$ cat src/rtl/keypad_pkg.sv
// Shared constants for the 4x4 keypad scanner: geometry, FSM encodings and
// key-count classification used by the debounce state machine.
package keypad_pkg;

   localparam int NUM_ROWS = 4;
   localparam int NUM_COLS = 4;
   localparam int KEYS     = NUM_ROWS * NUM_COLS;

   typedef enum logic [2:0] {
      ST_REL   = 3'b001,
      ST_PRESS = 3'b010,
      ST_MULTI = 3'b100
   } state_t;

   typedef enum logic [1:0] {
      ZERO = 2'd0,
      ONE  = 2'd1,
      MANY = 2'd2
   } pop_t;

   // Clearing the lowest set bit leaves zero only for a single-bit word.
   function automatic pop_t pop_class(input logic [KEYS-1:0] v);
      if (v == '0)
         return ZERO;
      else if ((v & (v - 1'b1)) == '0)
         return ONE;
      else
         return MANY;
   endfunction

endpackage

$ cat src/rtl/keypad_col_timer.sv
// Column dwell timer: holds each column low for SCAN_DIV cycles and strobes
// sample_stb on the last cycle of the dwell, while col_idx still names it.
module keypad_col_timer
   import keypad_pkg::*;
#(
   parameter int SCAN_DIV = 1000
) (
   input  logic                clk,
   input  logic                rst_n,
   output logic                sample_stb,
   output logic [1:0]          col_idx,
   output logic [NUM_COLS-1:0] col_out
);

   localparam logic [15:0] LAST = 16'(SCAN_DIV - 1);

   logic [15:0] cnt;

   assign sample_stb = (cnt == LAST);
   assign col_out    = ~(4'b0001 << col_idx);

   always_ff @(posedge clk or negedge rst_n) begin
      if (!rst_n) begin
         cnt     <= '0;
         col_idx <= 2'd0;
      end else if (sample_stb) begin
         cnt     <= '0;
         col_idx <= col_idx + 2'd1;
      end else begin
         cnt     <= cnt + 16'd1;
      end
   end

endmodule

$ cat src/rtl/keypad_scan_4x4.sv
// 4x4 active-low keypad scanner with full-scan debounce; presents a legal
// one-hot key word (or zero) to the downstream 16-to-4 encoder.
module keypad_scan_4x4
   import keypad_pkg::*;
#(
   parameter int SCAN_DIV = 1000,
   parameter int DEBOUNCE = 4
) (
   input  logic                clk,
   input  logic                rst_n,
   input  logic [NUM_ROWS-1:0] row_in,
   output logic [NUM_COLS-1:0] col_out,
   output logic [KEYS-1:0]     key_onehot,
   output logic                key_valid,
   output logic                key_held,
   output logic                key_multi
);

   localparam logic [3:0] DEB_MAX = 4'(DEBOUNCE);

   logic                sample_stb;
   logic [1:0]          col_idx;
   logic [NUM_ROWS-1:0] row_p0, row_p1;
   logic [NUM_ROWS-1:0] pressed;
   logic [KEYS-1:0]     snap, snap_nxt, prev;
   logic [3:0]          stable, stable_nxt;
   logic                scan_done, deb_upd;
   pop_t                cls;
   state_t              state;

   keypad_col_timer #(.SCAN_DIV(SCAN_DIV)) u_col_timer (
      .clk        (clk),
      .rst_n      (rst_n),
      .sample_stb (sample_stb),
      .col_idx    (col_idx),
      .col_out    (col_out)
   );

   // Synchronizer stage: rows idle high, so reset to "nothing pressed"
   always_ff @(posedge clk or negedge rst_n) begin
      if (!rst_n) begin
         row_p0 <= '1;
         row_p1 <= '1;
      end else begin
         row_p0 <= row_in;
         row_p1 <= row_p0;
      end
   end

   assign pressed = ~row_p1;

   always_comb begin
      snap_nxt = snap;
      for (int r = 0; r < NUM_ROWS; r++)
         snap_nxt[r*NUM_COLS + int'(col_idx)] = pressed[r];
   end

   assign scan_done  = sample_stb && (col_idx == 2'd3);
   assign stable_nxt = (snap_nxt != prev)   ? 4'd1 :
                       (stable == DEB_MAX)  ? DEB_MAX : stable + 4'd1;
   // The completed snapshot doubles as the debounced vector on the update cycle
   assign deb_upd    = scan_done && (stable_nxt == DEB_MAX);
   assign cls        = pop_class(snap_nxt);

   // Snapshot / debounce stage
   always_ff @(posedge clk or negedge rst_n) begin
      if (!rst_n) begin
         snap   <= '0;
         prev   <= '0;
         stable <= '0;
      end else begin
         if (sample_stb)
            snap <= snap_nxt;
         if (scan_done) begin
            prev   <= snap_nxt;
            stable <= stable_nxt;
         end
      end
   end

   // Output stage: FSM and registered key outputs
   always_ff @(posedge clk or negedge rst_n) begin
      if (!rst_n) begin
         state      <= ST_REL;
         key_onehot <= '0;
         key_valid  <= 1'b0;
         key_held   <= 1'b0;
         key_multi  <= 1'b0;
      end else begin
         key_valid <= 1'b0;
         if (deb_upd) begin
            unique case (state)
               ST_REL, ST_MULTI: begin
                  if (cls == ZERO) begin
                     state      <= ST_REL;
                     key_onehot <= '0;
                     key_held   <= 1'b0;
                     key_multi  <= 1'b0;
                  end else if (cls == ONE) begin
                     state      <= ST_PRESS;
                     key_onehot <= snap_nxt;
                     key_valid  <= 1'b1;
                     key_held   <= 1'b1;
                     key_multi  <= 1'b0;
                  end else begin
                     state      <= ST_MULTI;
                     key_onehot <= '0;
                     key_held   <= 1'b0;
                     key_multi  <= 1'b1;
                  end
               end
               ST_PRESS: begin
                  if (cls == ZERO) begin
                     state      <= ST_REL;
                     key_onehot <= '0;
                     key_held   <= 1'b0;
                  end else if (cls == ONE) begin
                     if (snap_nxt != key_onehot) begin
                        key_onehot <= snap_nxt;
                        key_valid  <= 1'b1;
                     end
                  end else begin
                     state      <= ST_MULTI;
                     key_onehot <= '0;
                     key_held   <= 1'b0;
                     key_multi  <= 1'b1;
                  end
               end
               default: begin
                  state      <= ST_REL;
                  key_onehot <= '0;
                  key_held   <= 1'b0;
                  key_multi  <= 1'b0;
               end
            endcase
         end
      end
   end

endmodule

$ cat config.mk
export PLATFORM = ihp-sg13g2
export DESIGN_NAME = keypad_scan_4x4
export DESIGN_NICKNAME = d
export VERILOG_FILES = /design/src/rtl/keypad_pkg.sv /design/src/rtl/keypad_col_timer.sv /design/src/rtl/keypad_scan_4x4.sv
export SDC_FILE = /design/constraint.sdc
export NUM_CORES = 1
export LEC_CHECK = 0
export ABC_AREA = 1
export ABC_CLOCK_PERIOD_IN_PS = 2360
export BUFFER_PORTS_ARGS = -buffer_cell sg13g2_buf_2
export CAP_MARGIN = 20
export CORE_ASPECT_RATIO = 0.6
export CORE_MARGIN = 20
export CORE_UTILIZATION = 25
export DETAILED_ROUTE_END_ITERATION = 7
export MAX_ROUTING_LAYER = Metal4
export SLEW_MARGIN = 20
export SYNTH_ARGS = -nofsm -noshare
export SYNTH_HDL_FRONTEND = slang
export SYNTH_SLANG_ARGS = --single-unit
$ cat constraint.sdc
create_clock -name clk -period 2.36 [get_ports clk]
set_input_delay 0.236 -clock clk [delete_from_list [all_inputs] [get_ports clk]]
set_output_delay 0.236 -clock clk [all_outputs]
set_load 0.1 [all_outputs]
# Yosys cells after proc, flatten, opt, wreduce, memory -nomap -nowiden
# Index checks and enable logic that the tools add are counted.
word_totals:
  reg_bits: 84
op_classes:
  muxes: 43
  n_eq_ne: 14
  magnitude_cmp: 8
  n_bitwise: 3
  n_addsub: 7
  n_reduce_logical: 13
  shifts: 1
ops:
  columns: ["operator", "n"]
  rows:
  - ["16-bit 2-to-1 mux", 6]
  - ["16-bit bitwise mux", 4]
  - ["16-bit logical NOT", 2]
  - ["16-bit inequality test", 2]
  - ["16-bit one-hot mux with 2 select lines", 1]
  - ["16-bit by 1-bit adder with 16-bit output, second input constant", 1]
  - ["16-bit AND", 1]
  - ["16-bit by 10-bit == test with 1-bit output, second input constant", 1]
  - ["1-bit 2-to-1 mux", 16]
  - ["16-bit by 1-bit subtractor with 16-bit output, second input constant", 1]
  - ["1-bit demux with 4-bit select", 3]
  - ["3-bit 2-to-1 mux", 4]
  - ["4-bit by 2-bit adder with 5-bit output, first input constant", 2]
  - ["5-bit by 1-bit greater-or-equal comparator with 1-bit output, second input constant", 2]
  - ["5-bit < comparator, second input constant", 2]
  - ["4-bit by 3-bit == test with 1-bit output, second input constant", 2]
  - ["4-bit 2-to-1 mux", 2]
  - ["4-bit NOT", 2]
  - ["1-bit logical AND", 6]
  - ["1-bit one-hot mux with 2 select lines", 3]
  - ["3-bit one-hot mux with 2 select lines", 1]
  - ["2-bit by 5-bit < comparator with 1-bit output, second input constant", 1]
  - ["4-bit by 5-bit < comparator with 1-bit output, second input constant", 1]
  - ["3-bit by 2-bit adder with 4-bit output, first input constant", 1]
  - ["other kinds (19)", 22]

# Depth between registers and ports, before layout
# Gate-level depths: netlist of the first run.
logic_depth:
  depth_word: 18
  mapped_depth: 24
  depth_no_buf: 22

# Hierarchy
# Synthesis of the first run repeated with hierarchy kept, for this count alone.
unflattened:
  cells_unflattened: 541
  area_unflattened_um2: 7854.0
by_module_without_submodules:
  columns: ["module", "cells_per_inst", "instances", "seq_area_each_um2", "area_per_inst_um2"]
  rows:
  - ["keypad_scan_4x4", 451, 1, 3184.3, 6353.5]
  - ["keypad_col_timer", 90, 1, 881.8, 1500.5]

# Worst setup path after synthesis of the first run
# OpenSTA, ideal clock, no wires.
synth_path:
  path_kind: "reg2reg"
  from: "register u_col_timer.col_idx[0]"
  to: "register key_onehot[13]"
  stages_incl_launch_ff: 19
  setup_time_ns: 0.121
  synth_period_minus_slack_ns: 2.516
  arrival_ns: 2.395
  slack_ns: -0.156
  cell_sequence: "dfrbpq_1 > buf_8 > inv_8 > nand2_1 > nand2_1 > nand2_1 > nor2_2 > nand4_1 > nor3_2 > nand4_1 > nor3_2 > nand3_1 > o21ai_1 > nand3_1 > nand2_2 > nand2_2 > buf_8 > nand2_2 > nand2_1"
synth_between:
  elab_chain_cells: 17
synth_lines:
  columns: ["item", "line", "source"]
  rows:
  - ["start, declared", "keypad_col_timer.sv:11", "output logic [1:0] col_idx,"]
  - ["start signal, assigned", "keypad_col_timer.sv:28", "col_idx <= col_idx + 2'd1;"]
  - ["3-bit by 2-bit adder with 4-bit output (tied with other cells)", "keypad_scan_4x4.sv:55", "snap_nxt[r*NUM_COLS + int'(col_idx)] = pressed[r];"]
  - ["4-bit by 5-bit < comparator with 1-bit output (not written as such) (tied with other cells)", "keypad_scan_4x4.sv:55", null]
  - ["1-bit logical AND (not written as such) / 1-bit 2-to-1 mux (equally long branches)", "keypad_scan_4x4.sv:55", null]
  - ["1-bit 2-to-1 mux (not written as such) / 1-bit demux with 2-bit select (equally long branches)", "keypad_scan_4x4.sv:55", null]
  - ["1-bit demux with 4-bit select / 16-bit bitwise mux (equally long branches)", "keypad_scan_4x4.sv:55", null]
  - ["16-bit bitwise mux (3 in series)", "keypad_scan_4x4.sv:55", null]
  - ["16-bit by 1-bit subtractor with 16-bit output", "keypad_pkg.sv:25", "else if ((v & (v - 1'b1)) == '0)"]
  - ["16-bit AND", "keypad_pkg.sv:25", null]
  - ["16-bit logical NOT", "keypad_pkg.sv:25", null]
  - ["2-bit 2-to-1 mux", "keypad_pkg.sv:25", null]
  - ["2-bit 2-to-1 mux", "keypad_pkg.sv:23", "if (v == '0)"]
  - ["2-bit by 1-bit == test with 1-bit output", "keypad_scan_4x4.sv:99, keypad_scan_4x4.sv:117", null]
  - ["16-bit 2-to-1 mux (on tied branches)", "keypad_scan_4x4.sv:117, keypad_scan_4x4.sv:99", null]
  - ["16-bit 2-to-1 mux (on tied branches)", "keypad_scan_4x4.sv:113, keypad_scan_4x4.sv:94", null]
  - ["16-bit one-hot mux with 2 select lines", "keypad_scan_4x4.sv:92", "unique case (state)"]
  - ["end signal, assigned", "keypad_scan_4x4.sv:101", "key_onehot <= snap_nxt;"]
  - ["end signal, assigned", "keypad_scan_4x4.sv:119", "key_onehot <= snap_nxt;"]
  - ["end, declared", "keypad_scan_4x4.sv:13", "output logic [KEYS-1:0] key_onehot,"]
# Several ways; a longest one is shown, not always the timed one. The select of a mux whose other input is x is not followed.
# A chain may end at the register's enable or synchronous reset.

# Worst setup path after layout of the first run
layout_path:
  from: "register u_col_timer.col_idx[1]"
  to: "register state[2]"
layout_between:
  elab_chain_cells: 17
layout_lines:
  columns: ["item", "line", "source"]
  rows:
  - ["3-bit by 2-bit adder with 4-bit output (tied with other cells)", "keypad_scan_4x4.sv:55", null]
  - ["4-bit by 5-bit < comparator with 1-bit output (not written as such) (tied with other cells)", "keypad_scan_4x4.sv:55", null]
  - ["1-bit logical AND (not written as such) / 1-bit 2-to-1 mux (equally long branches)", "keypad_scan_4x4.sv:55", null]
  - ["1-bit 2-to-1 mux (not written as such) / 1-bit demux with 2-bit select (equally long branches)", "keypad_scan_4x4.sv:55", null]
  - ["1-bit demux with 4-bit select / 16-bit bitwise mux (equally long branches)", "keypad_scan_4x4.sv:55", null]
  - ["16-bit bitwise mux (3 in series)", "keypad_scan_4x4.sv:55", null]
  - ["16-bit by 1-bit subtractor with 16-bit output", "keypad_pkg.sv:25", null]
  - ["16-bit AND", "keypad_pkg.sv:25", null]
  - ["16-bit logical NOT", "keypad_pkg.sv:25", null]
  - ["2-bit 2-to-1 mux", "keypad_pkg.sv:25", null]
  - ["2-bit 2-to-1 mux", "keypad_pkg.sv:23", null]
  - ["2-bit by 1-bit == test with 1-bit output", "keypad_scan_4x4.sv:99, keypad_scan_4x4.sv:117", null]
  - ["3-bit 2-to-1 mux", "keypad_scan_4x4.sv:99", "end else if (cls == ONE) begin"]
  - ["3-bit 2-to-1 mux", "keypad_scan_4x4.sv:94", "if (cls == ZERO) begin"]
  - ["3-bit one-hot mux with 2 select lines", "keypad_scan_4x4.sv:92", null]
  - ["end signal, assigned", "keypad_scan_4x4.sv:95", "state <= ST_REL;"]
  - ["end signal, assigned", "keypad_scan_4x4.sv:100", "state <= ST_PRESS;"]
  - ["end signal, assigned", "keypad_scan_4x4.sv:123", "state <= ST_MULTI;"]
  - ["end, declared", "keypad_scan_4x4.sv:29", "state_t state;"]
# Several ways; a longest one is shown, not always the timed one.

==> metrics.yaml, run 1 <==
slew_violations: 0
wirelength_metal2_mm: 7.30
ios: 29
power_density_mw_per_mm2: 351
synth_mux_area_share_pct: 0.228
finalWorstSetupSlack_ns: -0.0480
timing.rr.start: "u_col_timer.col_idx[1]"
cts_buffers: 17
outcome: "complete, but fails checks"
drc: 0
synth_compound_area_share_pct: 7.85
critPathCaptureType: "register"
clock_path_buffers: 2
grt_usage_pct: 6.59
peakVddDrop_mv: 3.33
antenna_found_initial: 0
clk_pin_slew_worst_paths_ns: 0.03
clk_latency_ns: 0.31
grt_max_degree: 17
tap-cell-count: 0
power.leakage_uw: 1.33
worst_setup_path_start_kind: "register"
hpwl_mm: 13.4
hold_viol: 0
post-route-period-util_pct: 102
drt-pass1-iter-count: 4
overflow: 0
synth_xor_area_share_pct: 5.28
combPwrFrac_pct: 2.2
crit_arrival_ns: 2.58
routabilityCongestion: 0.624
dp_cells: 623
numPortBuffers: 28
crit_type: "reg -> reg"
min_from: "row_in[2]"
ys.flop_type: "dfrbpq_1"
via_per_inst: 5.73
synth_simple_gate_area_share_pct: 28.8
antenna_cells: 0
dp_slack_ns: -0.0982
rsz0062_at_grt: "true"
clock-sinks: 83
netlist.top_cell.by_area: "dfrbpq_1"
synthToLayoutAreaGrowth_pct: 24.9
ff2ff_path_depth: 21
synth_area_leaders: "dfrbpq_1, nand2_1, o21ai_1"
worst_slew_pin_slew_ns: 0.287
synth_nets: 537
die_height_um: 178
die_w_um: 271
clockRootBuffer: "buf_8"
worstHoldEndpoint: "row_p0[2]"
seq_power_share_pct: 54.4
fmax_mhz: 415
clockPowerShare_pct: 43.4
worstPathMaxFanout: 6
cpMaxStageDelayCell: "dfrbpq_2"
cts_hold_buf: 0
cts_tree: "done"
seq_area_frac_synth_pct: 51.0
start_util_pct: 26.2
vias: 3874
slowest_delay_ns: 0.21
syn_area_mm2: 0.00797
wire_per_inst_um: 25.3
slew_headroom_pct: 88.5
placeableCoreArea_mm2: 0.0304
drv_fanout: 1
stdcell_count: 676
grt_pass1_vias: 4100
synth_warnings: 1
drtIter0Drc: 87
fin_worst_skew_ns: 0.0160
ant_nets: 0
dr_wl_metal3_mm: 9.51
violations: "fanout limit, setup timing"
crit_chain: "inv_2 -> nand2_2 -> buf_8 -> nand2_1 -> nand2_2 -> nor2_2 -> nand4_1 -> buf_2 -> nor3_2 -> nand4_1 -> buf_2 -> nor3_2 -> nand3_1 -> buf_1 -> nor3_2 -> nor2b_2 -> nand3_1 -> nand2_2 -> buf_8 -> buf_2 -> o21ai_1"
post-synth-top-count-cell: "nand2_1"
cp.required_ns: 2.53
hold_depth: 2
synth_top_area_share_pct: 51.0
dr_wl_metal4_um: 254
ys_ff_latch: 83
ys_types: 29
r2r_slack_ns: -0.05
synth_cells: 531
p_sw_share_pct: 15.4
hold_class: "in -> reg"
setup_tns_ns: -0.469
syn_area_per_cell_um2: 15.0
die_area_mm2: 0.0482
grt_first_pass_wirelength_mm: 25.8
row_count: 35
totalWireLength_mm: 17.1
htree_levels: 4
period_minus_slack_ns: 2.41
maxCapViolCount: 0
synth_comb_area_leader: "simple AND/OR/NAND/NOR gates"
layout-drive-gt1-share_pct: 18.2
r2r-end: "state[2]"
p_int_uw: 2950
ys_top_cells_by_count: "nand2_1, dfrbpq_1, inv_1"
nets: 671
setup_viol: 20
power.switching_uw: 539
## cells by family after synthesis
logic type / after synthesis
XOR/XNOR: 29
flip-flops: 83
AO/OA/AOI/OAI: 67
buffers and inverters: 79
multiplexers: 1
AND/OR/NAND/NOR: 272
## power by group through the flow
stage	Clock [uW]	Combinational, uW	Sequential [uW]
floorplan	0	26.9	1920
global placement	0	70.6	1920
detailed placement	0	70.4	1920
CTS	1540	72.4	1900
global route	1590	85.7	1900
finish	1520	78.1	1900
## worst max path at each step
stage	startpoint	cells after the start	end	slack (ns)
5_1_grt	u_col_timer.col_idx[1]	21	key_held	-0.27
4_1_cts	u_col_timer.col_idx[0]	22	key_onehot[10]	0.007
3_3_place_gp	u_col_timer.col_idx[1]	23	key_held	0.04
3_5_place_dp	u_col_timer.col_idx[0]	18	key_held	-0.1
2_1_floorplan	u_col_timer.col_idx[0]	17	key_onehot[13]	-0.03
6_report	u_col_timer.col_idx[1]	21	state[2]	-0.05
## area by class of cell
cell class,instances,area (um^2)
clock buffer,17,749
multi-input combinational,369,3470
timing repair buffer,139,1290
clock inverter,13,70.8
fill,2005,20500
inverter,55,314
sequential,83,4070
## per-stage QoR
step / total power [uW] / hold WS (ns) / cell area (um^2) / util (%)
after floorplan: 1940 / 0.184 / 7970 / -
after CTS: 3510 / 0.0167 / 9650 / 31.7
after global placement: 1990 / 0.185 / 8770 / 28.8
after detailed placement: 1990 / 0.184 / 8770 / 28.8
after global routing: 3580 / 0.00562 / 9960 / 32.7
final: 3490 / 0.0394 / 9960 / 32.7
## sequential cells by signal (all words and copies together), names as in the netlist
register / cells
stable: 4
snap: 16
state: 2
row_p0: 4
key_held: 1
u_col_timer.col_idx: 2
row_p1: 4
key_multi: 1
key_valid: 1
key_onehot: 16
prev: 16
u_col_timer.cnt: 16
## cell usage in the layout, fill, tap and decap left out, drive strengths merged
cell and count:
buf 156, mux2 1, inv 68, xor2 12, nor4 9, xnor2 17, and2 2, a21o 2
dfrbpq 83, nand4 9, o21ai 43, a22oi 6, nand2 116, nor2b 7, or2 1, and3 2
nand2b 13, nor2 49, a21oi 16, nand3 34, nor3 30
## repair_timing
action                                  in CTS  in global routing
resized for setup                            3                 37
pin swaps                                    4                 15
setup buffers                                6                 19
endpoints found under the setup margin      21                 21
## critical path: cells and delay by family (launching register included)
kind,cells,cell delay (ns)
flip-flops,1,0.21
AO/OA/AOI/OAI,1,0.08
AND/OR/NAND/NOR,13,1.28
buffers and inverters,7,0.70
## routing by layer
metal / share of wire (%) / global-route usage, %
Metal5: 0 / -
Metal4: 1.5 / 0
Metal3: 56 / 9.93
Metal2: 43 / 8.82
(Power assumes the default switching activity.)
==> run 2: changes to the inputs <==
Settings changed: CELL_PAD_IN_SITES_DETAIL_PLACEMENT set to 0, CELL_PAD_IN_SITES_GLOBAL_PLACEMENT set to 2, CTS_BUF_LIST set to sg13g2_buf_8 sg13g2_buf_16, PLACE_DENSITY_LB_ADDON set to 0.1, REMOVE_ABC_BUFFERS set to 1.
==> metrics.yaml, run 2 (synthesis results as in run 1) <==
start_util_pct: 26.2  # unchanged
cpMaxStageDelayCell: "dfrbpq_2"
clk_pin_slew_worst_paths_ns: 0.03  # about the same
slew_violations: 0  # unchanged
crit_arrival_ns: 2.51  # -0.07 ns
p_int_uw: 2960  # +0.15%
worst_setup_path_start_kind: "register"
worst_slew_pin_slew_ns: 0.373  # +0.0854 ns
totalWireLength_mm: 18.1  # +6.3%
nFillCells: 2069  # +3.2%
dr_wl_metal4_um: 22  # -91%
die_w_um: 271  # unchanged
crit_type: "reg -> reg"
final_common_cell: "buf_1"
stdcell_count: 687  # +1.6%
combPwrFrac_pct: 2.4  # +0.2 points
ios: 29  # unchanged
drv_fanout: 1  # unchanged
hpwl_mm: 14.4  # +7.6%
grt_first_pass_wirelength_mm: 27.9  # +8.0%
cts_buffers: 17  # unchanged
drt-pass1-iter-count: 4  # unchanged
row_count: 35  # unchanged
rsz0062_at_grt: "true"
drtIter0Drc: 78  # -10%
critPathBufInv: 6  # -1
grt_usage_pct: 7.14  # +0.56 points
period_minus_slack_ns: 2.33  # -0.0800 ns
power.switching_uw: 558  # +3.5%
antenna_found_initial: 0  # unchanged
dr_wl_metal3_mm: 9.82  # +3.3%
cts_hold_buf: 0  # unchanged
setup_viol: 0  # -100%
post-route-period-util_pct: 98.6  # -3.4 points
hold_class: "in -> reg"
power.leakage_uw: 1.32  # -1.2%
clk_latency_ns: 0.30  # about the same
clockPowerShare_pct: 43.6  # +0.2 points
numPortBuffers: 28  # unchanged
antenna_cells: 0  # unchanged
dp_cells: 629  # +0.96%
fmax_mhz: 430  # +3.4%
wirelength_metal2_mm: 8.29  # +14%
htree_levels: 4  # unchanged
setup_tns_ns: 0  # +0.469 ns
peakVddDrop_mv: 2.66  # -20%
outcome: "complete, but fails checks"
mostFrequentLayoutCells: "buf_1, nand2_1, dfrbpq_1, inv_1, nor2_1"
cts_tree: "done"
crit_chain: "nor2_2 -> buf_1 -> buf_1 -> nor2_1 -> a21oi_1 -> inv_1 -> a22oi_1 -> nand2_1 -> nor4_1 -> nand2_2 -> a21oi_1 -> nand3_1 -> nor3_2 -> buf_2 -> nand2_2 -> buf_4 -> buf_8 -> nor2b_1 -> nand2_1 -> nand2_1"
vias: 3862  # -0.31%
layout-drive-gt1-share_pct: 18.0  # -0.15 points
routabilityCongestion: 0.570  # -8.7%
crit_family: "simple AND/OR/NAND/NOR gates"
clockRootBuffer: "buf_8"
synthToLayoutAreaGrowth_pct: 25.9
grt_pass1_vias: 4225  # +3.0%
seq_power_share_pct: 54.0  # -0.4 points
fin_worst_skew_ns: 0.00350  # -0.0125 ns
wire_per_inst_um: 26.4  # +4.6%
p_total_uw: 3520  # +0.67%
grt_max_degree: 17  # unchanged
die_height_um: 178  # unchanged
placeableCoreArea_mm2: 0.0304  # unchanged
overflow: 0  # unchanged
hold_viol: 0  # unchanged
via_per_inst: 5.62  # -1.9%
clock-sinks: 83  # unchanged
crit_top_cell: "nand2_1"
maxCapViolCount: 0  # unchanged
slowest_delay_ns: 0.23  # +0.02 ns
tap-cell-count: 0  # unchanged
drc: 0  # unchanged
cp.required_ns: 2.54  # about the same
die_area_mm2: 0.0482  # unchanged
slew_headroom_pct: 85.1  # -3.4 points
worstPathMaxFanout: 8  # +2
power_density_mw_per_mm2: 351  # about the same
clock_path_buffers: 2  # unchanged
nets: 682  # +1.6%
violations: "fanout limit"
p_sw_share_pct: 15.9  # +0.44 points
critPathCaptureType: "register"
ant_nets: 0  # unchanged
-- run 2: cell count changes in the layout (fill, tap and decap cells not counted), moves of 3 or more --
cell / before / now
nor3_2: 6 / 9
nor2_1: 47 / 44
buf_2: 43 / 39
nor2_2: 2 / 5
nor3_1: 24 / 21
buf_1: 84 / 99
-- run 2: final cells by class --
class / count / area [um^2] / area share [%]
clock buffer: 17 / 749 / 7.47
clock inverter: 13 / 70.8 / 0.705
inverter: 55 / 314 / 3.13
multi-input combinational: 369 / 3500 / 34.9
sequential: 83 / 4070 / 40.6
timing repair buffer: 150 / 1330 / 13.2
-- run 2: metrics by stage --
stage / cell area, um^2 / utilization (%) / hold slack, ns / setup WS [ns]
global placement: 8820 / 29.0 / 0.185 / -0.119
floorplan: 7740 / - / 0.184 / -0.787
global route: 10000 / 33.0 / 0.0132 / -0.186
detailed placement: 8820 / 29.0 / 0.184 / -0.127
finish: 10000 / 33.0 / 0.0428 / 0.0320
CTS: 9700 / 31.9 / 0.0147 / 0.00520
-- run 2: power by group through the flow --
stage | sequential [uW] | combinational (uW) | clock (uW)
3_5_place_dp | 1920 | 77.9 | 0
2_1_floorplan | 1920 | 24.7 | 0
4_1_cts | 1900 | 79.5 | 1560
3_3_place_gp | 1920 | 78.5 | 0
5_1_grt | 1900 | 95.4 | 1610
6_report | 1900 | 85.0 | 1530
-- run 2: path summary, 6_finish.rpt --
path | cells after the start | end | slack, ns | start
max | 20 | key_multi | 0.03 | u_col_timer.col_idx[0]
min | 2 | row_p0[2] | 0.04 | row_in[2]
max reg2reg | 20 | key_multi | 0.03 | u_col_timer.col_idx[0]
min reg2reg | 0 | row_p1[2] | 0.19 | row_p0[2]
max in group asynchronous | 4 | key_valid | 1.50 | rst_n
min in group asynchronous | 1 | snap[10] | 0.20 | rst_n
-- run 2: per-layer routing --
metal   share of wire [%]  vias up  global-route usage [%]
Metal1                  -     2096                       -
Metal2                 46     1756                    10.3
Metal3                 54       10                    10.2
Metal4               0.12        0                       0
Metal5                  0        -                       -
-- run 2: repair_timing --
item,in CTS,in global routing
pin swaps,4,20
setup buffers,6,22
resized for setup,3,38
setup endpoints to repair,20,21
==> run 3: changes to the inputs <==
Settings changed: BUFFER_PORTS_ARGS -buffer_cell sg13g2_buf_2 to -buffer_cell sg13g2_buf_1, CORE_UTILIZATION 25 to 40.
==> metrics.yaml, run 3 (synthesis results as in run 1) <==
final_common_cell: "buf_1"
routabilityCongestion: 0.580  # +1.8%
dp_cells: 628  # -0.16%
clock-sinks: 83  # unchanged
htree_levels: 4  # unchanged
cts_hold_buf: 0  # unchanged
hold_depth: 2  # unchanged
ff2ff_path_depth: 18  # -10%
row_count: 28  # -20%
die_area_mm2: 0.0332  # -31%
worstHoldEndpoint: "row_p0[0]"
drtIter0Drc: 174  # +120%
worst_setup_path_start_kind: "register"
fmax_mhz: 449  # +4.5%
peakVddDrop_mv: 9.76  # +270%
crit_arrival_ns: 2.40  # -0.11 ns
critPathBufInv: 6  # unchanged
clockRootBuffer: "buf_8"
p_total_uw: 3490  # -0.90%
placed_cell_area_mm2: 0.00880  # -0.14%
via_per_inst: 5.74  # +2.0%
fin_worst_skew_ns: 0.00475  # +0.00125 ns
clock_path_buffers: 2  # unchanged
wirelength_metal2_mm: 7.40  # -11%
setup_viol: 0  # unchanged
start_util_pct: 41.4  # +15 points
wire_per_inst_um: 24.7  # -6.3%
totalWireLength_mm: 16.6  # -8.6%
final_area_mm2: 0.00988  # -1.5%
grt_pass1_vias: 4316  # +2.2%
drc: 0  # unchanged
grt_max_degree: 17  # unchanged
grt_first_pass_wirelength_mm: 26.6  # -4.7%
stdcell_count: 670  # -2.5%
hpwl_mm: 13.1  # -8.8%
worstPathMaxFanout: 8  # unchanged
rsz0062_at_grt: "true"
synthToLayoutAreaGrowth_pct: 24.0
dr_wl_metal3_mm: 9.12  # -7.2%
dr_wl_metal4_um: 54  # +150%
grt_usage_pct: 9.83  # +2.7 points
hold_viol: 0  # unchanged
slew_violations: 0  # unchanged
crit_family: "simple AND/OR/NAND/NOR gates"
critPathCaptureType: "register"
antenna_found_initial: 0  # unchanged
dp_slack_ns: 0.0590  # +0.186 ns
min_from: "row_in[0]"
die_height_um: 149  # -16%
ant_nets: 0  # unchanged
layout-drive-gt1-share_pct: 13.6  # -4.5 points
cp.required_ns: 2.54  # about the same
die_w_um: 222  # -18%
nets: 665  # -2.5%
setup_tns_ns: 0  # unchanged
power_density_mw_per_mm2: 353  # +0.59%
tap-cell-count: 0  # unchanged
r2r_slack_ns: 0.13  # +0.10 ns
clk_latency_ns: 0.30  # about the same
power.leakage_uw: 0.635  # -52%
hold_class: "in -> reg"
numPortBuffers: 28  # unchanged
ios: 29  # unchanged
finalWorstSetupSlack_ns: 0.133  # +0.101 ns
overflow: 0  # unchanged
clk_pin_slew_worst_paths_ns: 0.03  # about the same
worst_slew_pin_slew_ns: 0.432  # +0.0593 ns
outcome: "complete, but fails checks"
placeableCoreArea_mm2: 0.0193  # -37%
cpMaxStageDelayCell: "o21ai_1"
period_minus_slack_ns: 2.23  # -0.101 ns
cts_buffers: 17  # unchanged
cts_tree: "done"
slew_headroom_pct: 82.8  # -2.4 points
drv_fanout: 1  # unchanged
timing.rr.start: "u_col_timer.col_idx[1]"
maxCapViolCount: 0  # unchanged
vias: 3843  # -0.49%
crit_chain: "inv_4 -> nand2_2 -> buf_2 -> nand2_1 -> o21ai_1 -> buf_2 -> nor3_2 -> nand4_1 -> buf_2 -> nor3_2 -> nand3_1 -> o21ai_1 -> nand3_1 -> nand2_2 -> buf_8 -> buf_4 -> nand3_1 -> nand2_1"
drt-pass1-iter-count: 4  # unchanged
mostFrequentLayoutCells: "buf_1, nand2_1, dfrbpq_1, inv_1, nor2_1"
post-route-period-util_pct: 94.4  # -4.3 points
antenna_cells: 0  # unchanged
slowest_delay_ns: 0.23  # about the same
crit_type: "reg -> reg"
violations: "fanout limit"
r2r-end: "key_onehot[11]"
[run 3: changes by cell type in the layout (fill, tap and decap cells not counted), sizes merged]
| cell | delta |
|---|---|
| buf | -17 |
[run 3: worst reg2reg max path, stage by stage, from the launching register on]
cell	delay [ns]
dfrbpq_2	0.22
inv_4	0.05
nand2_2	0.07
buf_2	0.15
nand2_1	0.06
o21ai_1	0.10
buf_2	0.12
nor3_2	0.10
nand4_1	0.10
buf_2	0.11
nor3_2	0.11
nand3_1	0.13
o21ai_1	0.23
nand3_1	0.16
nand2_2	0.11
buf_8	0.10
buf_4	0.08
nand3_1	0.06
nand2_1	0.05
[run 3: where the power goes]
| part | total [uW] | switching [uW] | internal [uW] |
|---|---|---|---|
| clock network | 1510 | 479 | 1030 |
| logic | 76.8 | 51.7 | 25.1 |
| registers | 1900 | 1.31 | 1900 |
[run 3: worst max-delay path by stage]
stage / depth (start not counted) / startpoint / end
floorplan: 13 / u_col_timer.col_idx[0] / key_onehot[0]
global placement: 18 / u_col_timer.col_idx[0] / key_onehot[3]
global route: 16 / u_col_timer.col_idx[0] / key_onehot[12]
finish: 18 / u_col_timer.col_idx[1] / key_onehot[11]
detailed placement: 17 / u_col_timer.col_idx[0] / key_onehot[3]
CTS: 16 / u_col_timer.col_idx[0] / state[2]
[run 3: per-stage QoR]
step                      hold WS [ns]  util, %
final                           0.0408     51.3
after global routing           0.00983     51.3
after CTS                       0.0168     50.0
after detailed placement         0.184     45.7
after global placement           0.184     45.7
after floorplan                  0.184        -
[run 3: layer usage]
metal   GRT usage [%]  vias to the layer above  share of wire [%]
Metal3           14.1                       25                 55
Metal1              -                     2067                  -
Metal4              0                        0               0.33
Metal2           14.1                     1751                 45
Metal5              -                        -                  0
[run 3: layout make-up]
class                   instances  area [um^2]
clock inverters                13         70.8
multi-input cells             369         3450
fillers                      1150         9370
repair buffers                133         1230
flip-flops and latches         83         4070
inverters                      55          318
clock buffers                  17          749
[run 3: timing repair]
| item | CTS | global route |
|---|---|---|
| gates resized for setup | 0 | 40 |
| endpoints found under the setup margin | 0 | 21 |
| setup buffers | 0 | 12 |
